File: src/rtl/blake2_pkg.sv
// Shared BLAKE2 definitions: IVs, block geometry, G-function rotations and
// the message packer state encoding.
package blake2_pkg;

    localparam int unsigned BLK_WORDS  = 16;
    localparam int unsigned IDX_W      = 4;
    localparam int unsigned BB_BYTES_B = 128;
    localparam int unsigned BB_BYTES_S = 64;

    localparam logic [63:0] IV_B [8] = '{
        64'h6a09e667f3bcc908, 64'hbb67ae8584caa73b,
        64'h3c6ef372fe94f82b, 64'ha54ff53a5f1d36f1,
        64'h510e527fade682d1, 64'h9b05688c2b3e6c1f,
        64'h1f83d9abfb41bd6b, 64'h5be0cd19137e2179
    };

    localparam logic [31:0] IV_S [8] = '{
        32'h6a09e667, 32'hbb67ae85, 32'h3c6ef372, 32'ha54ff53a,
        32'h510e527f, 32'h9b05688c, 32'h1f83d9ab, 32'h5be0cd19
    };

    localparam int unsigned ROT_B [4] = '{32, 24, 16, 63};
    localparam int unsigned ROT_S [4] = '{16, 12, 8, 7};

    typedef enum logic [0:0] {
        ST_FILL = 1'b0,
        ST_FULL = 1'b1
    } packer_state_e;

    // Width of a byte-count field able to hold 0..W/8 plus out-of-range values.
    function automatic int unsigned nb_width(input int unsigned w);
        return $clog2(w / 8) + 1;
    endfunction

endpackage

File: src/rtl/blake2_msg_packer_if.sv
// Word-in / block-out handshake bundle of the BLAKE2 message packer.
// The packer uses the slave view; the producer/consumer side uses master.
interface blake2_msg_packer_if #(
    parameter int unsigned W     = 64,
    parameter int unsigned CNT_W = 2 * W
);
    import blake2_pkg::*;

    localparam int unsigned NB_W = nb_width(W);

    logic                   in_valid_i;
    logic                   in_ready_o;
    logic [W-1:0]           in_data_i;
    logic [NB_W-1:0]        in_nbytes_i;
    logic                   in_last_i;
    logic                   blk_valid_o;
    logic                   blk_ready_i;
    logic [BLK_WORDS*W-1:0] blk_data_o;
    logic [CNT_W-1:0]       blk_t_o;
    logic                   blk_last_o;
    logic                   err_o;

    modport slave (
        input  in_valid_i, in_data_i, in_nbytes_i, in_last_i, blk_ready_i,
        output in_ready_o, blk_valid_o, blk_data_o, blk_t_o, blk_last_o, err_o
    );

    modport master (
        output in_valid_i, in_data_i, in_nbytes_i, in_last_i, blk_ready_i,
        input  in_ready_o, blk_valid_o, blk_data_o, blk_t_o, blk_last_o, err_o
    );

endinterface

File: src/rtl/blake2_byte_mask.sv
// Turns a beat byte count into a byte-lane mask, clamping oversize counts and
// promoting short counts to a full word on beats that are not the last.
module blake2_byte_mask #(
    parameter int unsigned W    = 64,
    parameter int unsigned NB_W = $clog2(W / 8) + 1
) (
    input  logic [NB_W-1:0] i_nbytes,
    input  logic            i_force_full,
    output logic [W-1:0]    o_mask,
    output logic [NB_W-1:0] o_nbytes,
    output logic            o_clamped,
    output logic            o_short
);

    localparam int unsigned     BPW    = W / 8;
    localparam logic [NB_W-1:0] BPW_NB = NB_W'(BPW);

    // Effective byte count and the two protocol-violation flavours.
    always_comb begin
        o_clamped = 1'b0;
        o_short   = 1'b0;
        o_nbytes  = i_nbytes;
        if (i_nbytes > BPW_NB) begin
            o_clamped = 1'b1;
            o_nbytes  = BPW_NB;
        end else if ((i_nbytes < BPW_NB) && i_force_full) begin
            o_short  = 1'b1;
            o_nbytes = BPW_NB;
        end else begin
            o_nbytes = i_nbytes;
        end
    end

    // Lane b kept when b < effective count (little-endian byte order).
    always_comb begin
        o_mask = {W{1'b0}};
        for (int b = 0; b < BPW; b++) begin
            if (NB_W'(b) < o_nbytes) begin
                o_mask[8*b +: 8] = 8'hFF;
            end else begin
                o_mask[8*b +: 8] = 8'h00;
            end
        end
    end

endmodule

File: src/rtl/blake2_msg_packer.sv
// Packs a word-serial message into zero-padded 16-word BLAKE2 blocks and tracks
// the running byte offset t; one block per handshake, tagged with a final flag.
module blake2_msg_packer
    import blake2_pkg::*;
#(
    parameter int unsigned W     = 64,
    parameter int unsigned CNT_W = 2 * W
) (
    input  logic               clk,
    input  logic               nreset,
    blake2_msg_packer_if.slave bus
);

    localparam int unsigned NB_W = nb_width(W);

    packer_state_e    r_state;
    packer_state_e    w_state_nxt;
    logic [IDX_W-1:0] r_idx;
    logic [W-1:0]     r_blk [BLK_WORDS];
    logic [CNT_W-1:0] r_t;
    logic             r_last;
    logic             r_err;

    logic             w_accept;
    logic             w_release;
    logic             w_to_full;
    logic             w_empty_err;
    logic             w_err;
    logic [W-1:0]     w_mask;
    logic [NB_W-1:0]  w_nb_eff;
    logic             w_clamped;
    logic             w_short;

    blake2_byte_mask #(
        .W    (W),
        .NB_W (NB_W)
    ) u_mask (
        .i_nbytes     (bus.in_nbytes_i),
        .i_force_full (~bus.in_last_i),
        .o_mask       (w_mask),
        .o_nbytes     (w_nb_eff),
        .o_clamped    (w_clamped),
        .o_short      (w_short)
    );

    assign w_accept    = bus.in_valid_i & (r_state == ST_FILL);
    assign w_release   = (r_state == ST_FULL) & bus.blk_ready_i;
    assign w_to_full   = (r_idx == IDX_W'(BLK_WORDS - 1)) | bus.in_last_i;
    // An empty closing beat is only legal for a genuinely empty message.
    assign w_empty_err = bus.in_last_i & (bus.in_nbytes_i == NB_W'(0)) &
                         (r_idx == IDX_W'(0)) & (r_t != CNT_W'(0));
    assign w_err       = w_accept & (w_clamped | w_short | w_empty_err);

    // State register.
    always_ff @(posedge clk or negedge nreset) begin
        if (!nreset) begin
            r_state <= ST_FILL;
        end else begin
            r_state <= w_state_nxt;
        end
    end

    // Next-state logic: fill until the block is complete, then hold until taken.
    always_comb begin
        w_state_nxt = r_state;
        case (r_state)
            ST_FILL: begin
                if (w_accept && w_to_full) begin
                    w_state_nxt = ST_FULL;
                end else begin
                    w_state_nxt = ST_FILL;
                end
            end
            ST_FULL: begin
                if (bus.blk_ready_i) begin
                    w_state_nxt = ST_FILL;
                end else begin
                    w_state_nxt = ST_FULL;
                end
            end
            default: w_state_nxt = ST_FILL;
        endcase
    end

    // Block storage, byte counter, final flag and error pulse.
    always_ff @(posedge clk or negedge nreset) begin
        if (!nreset) begin
            r_idx  <= IDX_W'(0);
            r_t    <= CNT_W'(0);
            r_last <= 1'b0;
            r_err  <= 1'b0;
            for (int k = 0; k < BLK_WORDS; k++) begin
                r_blk[k] <= {W{1'b0}};
            end
        end else begin
            r_err <= w_err;
            if (w_accept) begin
                r_blk[r_idx] <= bus.in_data_i & w_mask;
                r_t          <= r_t + CNT_W'(w_nb_eff);
                r_idx        <= r_idx + IDX_W'(1);
                r_last       <= bus.in_last_i;
            end else if (w_release) begin
                for (int k = 0; k < BLK_WORDS; k++) begin
                    r_blk[k] <= {W{1'b0}};
                end
                r_idx  <= IDX_W'(0);
                r_last <= 1'b0;
                // The next message restarts its offset from zero.
                if (r_last) begin
                    r_t <= CNT_W'(0);
                end else begin
                    r_t <= r_t;
                end
            end else begin
                r_idx <= r_idx;
            end
        end
    end

    // Flatten the word array onto the block bus (word k at [k*W +: W]).
    always_comb begin
        bus.blk_data_o = {(BLK_WORDS*W){1'b0}};
        for (int k = 0; k < BLK_WORDS; k++) begin
            bus.blk_data_o[k*W +: W] = r_blk[k];
        end
    end

    assign bus.in_ready_o  = (r_state == ST_FILL);
    assign bus.blk_valid_o = (r_state == ST_FULL);
    assign bus.blk_t_o     = r_t;
    assign bus.blk_last_o  = r_last;
    assign bus.err_o       = r_err;

endmodule

File: src/flat_wrapper.sv
// flat-port wrapper written by rule: the top's interface ports become plain ports
module blake2_msg_packer_flat import blake2_pkg::*;
#(
    parameter int unsigned W     = 64,
    parameter int unsigned CNT_W = 2 * W
)
  (clk, nreset, bus_in_valid_i, bus_in_data_i, bus_in_nbytes_i, bus_in_last_i, bus_blk_ready_i, bus_in_ready_o, bus_blk_valid_o, bus_blk_data_o, bus_blk_t_o, bus_blk_last_o, bus_err_o);
  blake2_msg_packer_if #(.W(W), .CNT_W(CNT_W)) bus_i ();
  input  logic clk;
  input  logic nreset;
  input wire logic [$bits(bus_i.in_valid_i)-1:0] bus_in_valid_i;
  input wire logic [$bits(bus_i.in_data_i)-1:0] bus_in_data_i;
  input wire logic [$bits(bus_i.in_nbytes_i)-1:0] bus_in_nbytes_i;
  input wire logic [$bits(bus_i.in_last_i)-1:0] bus_in_last_i;
  input wire logic [$bits(bus_i.blk_ready_i)-1:0] bus_blk_ready_i;
  output wire logic [$bits(bus_i.in_ready_o)-1:0] bus_in_ready_o;
  output wire logic [$bits(bus_i.blk_valid_o)-1:0] bus_blk_valid_o;
  output wire logic [$bits(bus_i.blk_data_o)-1:0] bus_blk_data_o;
  output wire logic [$bits(bus_i.blk_t_o)-1:0] bus_blk_t_o;
  output wire logic [$bits(bus_i.blk_last_o)-1:0] bus_blk_last_o;
  output wire logic [$bits(bus_i.err_o)-1:0] bus_err_o;
  assign bus_i.in_valid_i = bus_in_valid_i;
  assign bus_i.in_data_i = bus_in_data_i;
  assign bus_i.in_nbytes_i = bus_in_nbytes_i;
  assign bus_i.in_last_i = bus_in_last_i;
  assign bus_i.blk_ready_i = bus_blk_ready_i;
  assign bus_in_ready_o = bus_i.in_ready_o;
  assign bus_blk_valid_o = bus_i.blk_valid_o;
  assign bus_blk_data_o = bus_i.blk_data_o;
  assign bus_blk_t_o = bus_i.blk_t_o;
  assign bus_blk_last_o = bus_i.blk_last_o;
  assign bus_err_o = bus_i.err_o;
  blake2_msg_packer #(.W(W), .CNT_W(CNT_W)) u_core (.clk(clk), .nreset(nreset), .bus(bus_i));
endmodule
File: config.mk
export PLATFORM = ihp-sg13g2
export DESIGN_NAME = blake2_msg_packer_flat
export DESIGN_NICKNAME = d
export VERILOG_FILES = /design/src/rtl/blake2_pkg.sv /design/src/rtl/blake2_msg_packer_if.sv /design/src/rtl/blake2_byte_mask.sv /design/src/rtl/blake2_msg_packer.sv /design/src/flat_wrapper.sv
export SDC_FILE = /design/constraint.sdc
export NUM_CORES = 1
export LEC_CHECK = 0
export BUFFER_PORTS_ARGS = -buffer_cell sg13g2_buf_2
export CORE_ASPECT_RATIO = 1.1
export CORE_UTILIZATION = 50
export CTS_CLUSTER_SIZE = 4
export DETAILED_ROUTE_END_ITERATION = 10
export PLACE_DENSITY = 0.77
export SLEW_MARGIN = 40
export SYNTH_ARGS = -nofsm -noshare
export SYNTH_HDL_FRONTEND = slang
export SYNTH_SLANG_ARGS = --single-unit
File: constraint.sdc
create_clock -name clk -period 4.85 [get_ports clk]
set_input_delay 0.97 -clock clk [delete_from_list [all_inputs] [get_ports clk]]
set_output_delay 0.97 -clock clk [all_outputs]
set_load 0.02 [all_outputs]
== Word-level counts from Yosys, hierarchy flattened ==
Cells that the tools add are included.
Storage, ports and cells
  memories kept: 0
  register bits after elaboration: 1159
  input bits: 73
  latch bits: 0
  word-level logic and storage cells: 86
  bits in read-only memories: 0
  memory bits (writable): 0
Operators by class
  bitwise operators: 13
  mux-type cells: 28
  add/sub/neg operators: 2
  divide/modulo/power cells: 0
  equal/unequal tests: 1
  shift operators: 0
  multiply operators: 0
  reduce and logical (&&, ||, !) cells: 9
  magnitude comparators: 12
Operator list (count)
  $mux 1024: 2
  $bwmux 1024: 1
  $mux 128: 3
  $demux 64 s4: 1
  $add 128x4->128: 1
  $reduce_bool 128->1: 1
  $and 64x64->64: 1
  $mux 64: 1
  $mux 8: 8
  $lt 3x4->1 const A: 4
  $mux 4: 4
  $logic_not 4->1: 2
  $lt 1x4->1 const A: 2
  $lt 2x4->1 const A: 2
  $mux 1: 7
  $and 1x1->1: 6
  $ge 5x5->1 const B: 1
  $lt 5x1->1 const B: 1
  $not 4->5: 1
  $add 4x1->4 const B: 1
  $eq 4x4->1 const B: 1
  $gt 4x4->1 const B: 1
  $lt 4x4->1 const B: 1
  $reduce_bool 2->1: 2
  5 further kinds: 10

== Longest topological paths before layout ==
Gate-level depths: netlist (run 1).
  depth in word-level cells: 9
  mapped depth: 12
  depth with buffers taken out: 7

== By module ==
From an unflattened synthesis (run 1), not the netlist that was laid out.
Unflattened totals
  cells, all modules: 4782
  area total of the unflattened synthesis: 87647.3 µm²
By module, submodules not included
  blake2_msg_packer: area an instance 87070.3 µm², cells an instance 4705, times used 1, sequential area each 56778.0 µm²
  blake2_byte_mask: area an instance 577.0 µm², cells an instance 77, times used 1, sequential area each 0.0 µm²

== Least setup slack after synthesis (run 1) ==
OpenSTA, ideal clock, no wires.
  path kind: in2reg
  from: input bus_in_nbytes_i[1]
  to: register u_core.r_t[84] (netlist: u_core.bus.blk_t_o[84])
  data arrival time: 2242 ps
  data required time: 4732 ps
  stages on the path: 11
  slack: 2490 ps
  path through: buf_2 -> a22oi_1 -> nor2_2 -> o21ai_1 -> buf_1 -> buf_4 -> nor4_2 -> nor2b_2 -> buf_8 -> nand4_1 -> mux2_1
On the way
  cells in the longest elaborated chain, start to end: 6
  elaborated cells between the ends (all ways): 7
  those cells by class: 1 x add/sub; 2 x order compare; 3 x mux; 1 x reduce/logical
RTL lines
  start, declared: RTL line flat_wrapper.sv:13  | input wire logic [$bits(bus_i.in_nbytes_i)-1:0] bus_in_nbytes_i;
  $lt 4x4->1: RTL line blake2_byte_mask.sv:26  | end else if ((i_nbytes < BPW_NB) && i_force_full) begin
  $logic_and 1x1->1: RTL line blake2_byte_mask.sv:26
  $mux 4: RTL line blake2_byte_mask.sv:26
  $mux 4 *: RTL line blake2_byte_mask.sv:23  | if (i_nbytes > BPW_NB) begin
  $add 128x4->128 *: RTL line blake2_msg_packer.sv:99  | r_t <= r_t + CNT_W'(w_nb_eff);
  $mux 128 *: RTL line blake2_msg_packer.sv:97  | if (w_accept) begin
  end signal, assigned: RTL line blake2_msg_packer.sv:99
  end signal, assigned: RTL line blake2_msg_packer.sv:112  | r_t <= r_t;
  end, declared: RTL line blake2_msg_packer.sv:20  | logic [CNT_W-1:0] r_t;
Every way passes the cells marked *; elsewhere a longest branch is shown, timed or not.
A chain may end at the register's enable or synchronous reset.

== Worst setup path in the final report (run 1) ==
  from: input bus_in_valid_i
  to: register u_core.r_blk, in the netlist u_core.bus.blk_data_o[857]
On the way
  cells in the longest elaborated chain, start to end: 2
  elaborated cells between the ends (all ways): 3
  those cells by class: 1 x mux; 1 x bitwise; 1 x reduce/logical
RTL lines
  start, declared: RTL line flat_wrapper.sv:11  | input wire logic [$bits(bus_i.in_valid_i)-1:0] bus_in_valid_i;
  $and 1x1->1 *: RTL line blake2_msg_packer.sv:46  | assign w_accept = bus.in_valid_i & (r_state == ST_FILL);
  $mux 1024 / $reduce_bool 2->1 (equally long branches)
  end signal, assigned by index: RTL line blake2_msg_packer.sv:93  | r_blk[k] <= {W{1'b0}};
  end signal, assigned by index: RTL line blake2_msg_packer.sv:98  | r_blk[r_idx] <= bus.in_data_i & w_mask;
  end signal, assigned by index: RTL line blake2_msg_packer.sv:104  | r_blk[k] <= {W{1'b0}};
  end, declared: RTL line blake2_msg_packer.sv:19  | logic [W-1:0] r_blk [BLK_WORDS];
Marks and branches as above.

==> flow_summary.yaml, run 1 <==
status:
  status: "finished with violations"
  violations: "max-fanout violations"
setup_path:
  worstSetupPathType: "in -> reg"
  worstSetupEndpointType: "flop"
  slowest_delay_ps: 670
  cp_cell_sequence: "buf_2, nand2_1, nor3_1, nand3_1, buf_1, buf_1, buf_1, nand3_1, o21ai_1"
  crit_family: "simple AND/OR/NAND/NOR gates"
  arrival_ps: 3290
  startpoint_type: "primary input"
  critical_path_buf_inv_count: 4
  crit_top_cell: "buf_1"
  cp.required_ps: 5140
  slowest_stage: "nand3_1"
  path_max_fanout: 8
clocking:
  postCtsHoldBufs: 0
  clk_pin_slew_ps: 20
  postCtsSetupRepairBufs: 0
  cts_resized: 0
  cts_buffers: 371
  cts.path.max_buffers: 4
  clk_latency_ps: 430
  cts_sinks: 1159
  clock-root-buffer: "buf_16"
  cts_tree: "done"
  cts_max_level: 6
final_layout:
  fillCellCount: 7004
  multi_input_area_sq_mm: 0.0263
  stdcell_area_sq_mm: 0.119
  area_delta_synth_final_pct: 34.6
  final_util_pct: 67.8
  layout_commonest_cell: "buf_2"
  drive_gt1_share_pct: 25.3
  seq_area_sq_mm: 0.0568
  most-common-layout-cells: "buf_2, dfrbpq_1, nand3_1, o21ai_1, buf_1"
  nets: 6586
grt:
  antenna_found_initial: 2
  top_usage_layer: "Metal2"
  grt_pass1_wl_microns: 433000
  grt_max_degree: 17
  grt.metal2_usage_pct: 42.9
  grtUsageTotal_pct: 18.6
  grt_pass1_vias: 46165
  grtUsagemetal3_pct: 29.1
  overflow: 0
  use_metal4_pct: 3.16
sta:
  fanout_violations: 1
  max_freq_ghz: 0.333
  period_share_pct: 61.8
  worst_slack_ps: 1850
  slew_viol_final: 0
  finalSetupViolCount: 0
  hold_violations: 0
  rsz0062_at_grt: "no"
  relSlewSlack_pct: 65.5
  fin_crit_ps: 3000
  worst_pin_slew_ps: 865
  final.setup_skew_ps: 27.6
  tns_ps: 0
synth:
  yosys_warnings: 1
  synth_compound_area_share_pct: 12.0
  synth_seq_area_share_pct: 64.2
  syn_nets: 4762
  syn_inst: 4689
  muxShareOfSynthArea_pct: 0.882
  synthSimpleGateAreaFrac_pct: 16.8
  synth_xor_xnor_area_share_pct: 0.0656
  synth_cell_types: 34
  avgSynthCellArea_sq_um: 18.9
  ys_ff_latch: 1159
  synth_comb_area_leader: "simple AND/OR/NAND/NOR gates"
  mappedNetlistArea_sq_mm: 0.0884
route:
  drt-total-wl_microns: 313000
  drc: 0
  drtIter0Drc: 5134
  dr_wl_metal3_microns: 137000
  wire_per_inst_microns: 47.9
  wirelength_metal2_microns: 140000
  first_pass_iters: 5
  viasPerCell: 7.63
  postRouteAntennaNets: 0
  dr_wl_metal4_microns: 32400
  vias: 49946
die:
  start_util_pct: 50.4
  rows: 116
  die_h_microns: 476
  coreArea_sq_mm: 0.176
  fp.dieW_microns: 436
  dieArea_sq_mm: 0.208
  io_pins: 1229
  tapCellCount: 0
run:
  drv_cap: 0
hold_path:
  holdCritPathClass: "reg -> reg"
pwr:
  p_per_area_mw_per_mm2: 292
  vdd_drop_max_uv: 5630
  p_total_mw: 34.7
  p_leak_nw: 4800
placed_design:
  dp_slack_ps: 1510
  hpwlAfterDp_microns: 230000
  dpl_cell_area_sq_mm: 0.101
  io_buffer_count: 1228
  place.gp.congestion: 0.649
==> synth_stat cells, drive strengths merged <==
library cell	instances	area [sq um]
nand2b	13	118
nor2b	10	94.3
nand3b	1	12.7
a21o	14	178
or4	9	131
and3	18	229
nand2	153	1110
mux2	43	780
nand3	1115	10100
nor2	83	610
a22oi	23	250
and2	35	318
xnor2	1	14.5
o21ai	1078	9780
or2	8	72.6
nor3	33	357
buf	653	5080
xor2	3	43.5
a221oi	2	29.0
dfrbpq	1159	56800
nor4	59	719
inv	54	294
a21oi	42	381
and4	21	305
or3	1	12.7
nand4	58	631
==> final timing paths <==
path | to | startpoint | slack, ps | cells past startpoint
max | u_core.bus.blk_data_o[857] | bus_in_valid_i | 1850 | 9
min | u_core.bus.blk_data_o[336] | u_core.bus.blk_data_o[336] | 280 | 2
max reg2reg | u_core.bus.blk_data_o[857] | u_core.bus.blk_valid_o | 2090 | 9
min reg2reg | u_core.bus.blk_data_o[336] | u_core.bus.blk_data_o[336] | 280 | 2
max in group asynchronous | u_core.bus.blk_data_o[951] | nreset | 2580 | 6
min in group asynchronous | u_core.bus.blk_data_o[207] | nreset | 860 | 1
==> registers in the layout, summed over array words and instances (netlist names) <==
signal                  flops
u_core.bus.blk_last_o       1
u_core.bus.blk_data_o    1024
u_core.bus.err_o            1
u_core.bus.blk_t_o        128
u_core.bus.blk_valid_o      1
u_core.r_idx                4
==> final cells by class <==
cell class / instances / area share, %
sequential: 1159 / 47.7
multi-input combinational: 2823 / 22.1
clock buffer: 401 / 15.3
timing repair buffer: 2104 / 14.7
inverter: 54 / 0.247
clock inverter: 1 / 0.00457
antenna: 1 / 0.00457
==> layer usage <==
layer | part of all wire (%) | vias to the layer above
Metal1 | - | 21207
Metal2 | 45 | 24593
Metal3 | 44 | 3908
Metal4 | 10 | 238
Metal5 | 1.3 | -
==> tightest hold or removal path, stage by stage, from the launching register on <==
cell and delay (ps):
dfrbpq_1 170, nand3_1 40, o21ai_1 40
==> cells by family after synthesis <==
kind of cell	after synthesis
and+or+nand+nor	1617
AOI/OAI and AO/OA	1159
DFF	1159
buffers and inverters	707
muxes	43
xor gates and xnor gates	4
==> stage by stage <==
| stage | hold WS, ps | instances |
|---|---|---|
| after floorplan | 328 | 4689 |
| after global placement | 274 | 6140 |
| after detailed placement | 279 | 6140 |
| after CTS | 285 | 6542 |
| after global routing | 294 | 6543 |
| final | 285 | 6543 |
==> power by group <==
group | switching (mW) | internal (mW)
Combinational | 2.21 | 0.990
Sequential | 0.649 | 14.5
Clock | 4.35 | 12.0
Total | 7.21 | 27.5
(Power assumes the default switching activity.)
==> run 2: changes to the inputs <==
Settings changed: CORE_UTILIZATION 50 to 49, PLACE_DENSITY 0.77 to 0.79.
Clock period 4.85 ns to 2.55 ns, I/O delays scaled along.
==> flow_summary.yaml, run 2 (synthesized netlist as in run 1, its figures left out) <==
clocking:
  cts_sinks: 1159
  clock-root-buffer: "buf_16"
  postCtsHoldBufs: 0
  clk_pin_slew_ps: 20
  clk_latency_ps: 440
  postCtsSetupRepairBufs: 0
  cts_buffers: 371
  cts_resized: 0
  cts_tree: "done"
  cts_max_level: 6
  cts.path.max_buffers: 4
setup_path:
  startpoint_type: "primary input"
  worstSetupPathType: "in -> reg"
  arrival_ps: 2680
  cp.required_ps: 2830
  rr_worst_depth: 7
  worstSetupEndpointType: "flop"
  path_max_fanout: 14
pwr:
  vdd_drop_max_uv: 12500
  p_total_mw: 66.5
  p_per_area_mw_per_mm2: 551
  p_leak_nw: 4990
placed_design:
  hpwlAfterDp_microns: 236000
  place.gp.congestion: 0.685
  dpl.cell_count: 6281
  dp_slack_ps: -133
  io_buffer_count: 1228
die:
  die_h_microns: 481
  fp.dieW_microns: 440
  tapCellCount: 0
  rows: 117
  dieArea_sq_mm: 0.212
  start_util_pct: 49.4
  io_pins: 1229
  coreArea_sq_mm: 0.179
route:
  wire_per_inst_microns: 50.7
  viasPerCell: 7.93
  drc: 0
  first_pass_iters: 5
  drt-total-wl_microns: 339000
  vias: 53043
  drtIter0Drc: 6497
  postRouteAntennaNets: 0
final_layout:
  area_delta_synth_final_pct: 36.5
  fillCellCount: 6906
  nets: 6727
  most-common-layout-cells: "buf_2, dfrbpq_1, nand3_1, o21ai_1, buf_1"
  layout_commonest_cell: "buf_2"
  final-instance-count-excl-fill: 6689
  largest_reg_flops: 1024
  drive_gt1_share_pct: 26.4
sta:
  relSlewSlack_pct: 71.4
  slew_viol_final: 0
  finalSetupViolCount: 0
  fin_crit_ps: 2400
  period_share_pct: 94.2
  max_freq_ghz: 0.416
  rsz0062_at_grt: "no"
  hold_violations: 0
  worst_pin_slew_ps: 716
  worst_slack_ps: 148
  fanout_violations: 2
  final.setup_skew_ps: 27.4
status:
  violations: "max-fanout violations"
  status: "finished with violations"
grt:
  grt_max_degree: 17
  grtUsageTotal_pct: 19.8
  overflow: 0
  grt_pass1_wl_microns: 466000
  grt_pass1_vias: 48288
  antenna_found_initial: 1
hold_path:
  holdCritPathClass: "reg -> reg"
  hold_depth: 2
run:
  drv_cap: 0
-- run 2: per-layer routing --
metal | global-route usage [%] | vias up | share of wire, % | wire length [microns]
Metal2 | 45.9 | 25807 | 43 | 145000
Metal4 | 4.63 | 397 | 13 | 45500
Metal5 | 1.08 | - | 2.2 | 7340
Metal3 | 29.5 | 5297 | 42 | 142000
Metal1 | - | 21542 | - | -
-- run 2: cell type report --
class                      instances  area [sq um]  area share [%]
inverter                          54           294           0.243
multi-input combinational       2823         26300            21.8
timing repair buffer            2245         19100            15.8
sequential                      1159         56800            47.0
clock buffer                     401         18200            15.1
antenna                            6          32.7          0.0271
clock inverter                     1          5.44         0.00451
-- run 2: final timing paths --
check | start | endpoint | slack (ps)
max in group asynchronous | nreset | u_core.bus.blk_data_o[220] | 1270
min in group asynchronous | nreset | u_core.bus.blk_data_o[460] | 530
worst min register to register | u_core.bus.blk_data_o[337] | u_core.bus.blk_data_o[337] | 290
worst max-delay path | bus_in_last_i | u_core.bus.blk_data_o[773] | 150
worst max register to register | u_core.bus.blk_t_o[47] | u_core.bus.blk_t_o[105] | 280
worst min-delay path | u_core.bus.blk_data_o[337] | u_core.bus.blk_data_o[337] | 290
-- run 2: worst max-delay path: stages --
cell and delay (ps):
buf_2 110, nor2b_1 110, buf_1 130, nand2_1 150, or2_1 120, or2_1 100
buf_1 310, nand2_1 690, buf_1 280, o21ai_1 150
-- run 2: metrics by stage --
stage | hold slack, ps | TNS (ps) | util [%] | cell area [sq um]
2_1_floorplan | 328 | 0 | - | 88400
3_3_place_gp | 275 | -4080 | 57.3 | 102000
3_5_place_dp | 279 | -4190 | 57.3 | 102000
4_1_cts | 245 | 0 | 67.4 | 121000
5_1_grt | 276 | 0 | 67.4 | 121000
6_report | 285 | 0 | 67.5 | 121000
-- run 2: report_power, final --
part           switching, mW  total, mW  internal [mW]
Sequential              1.21       28.9           27.6
Combinational           4.43       6.40           1.97
Clock                   8.49       31.3           22.8
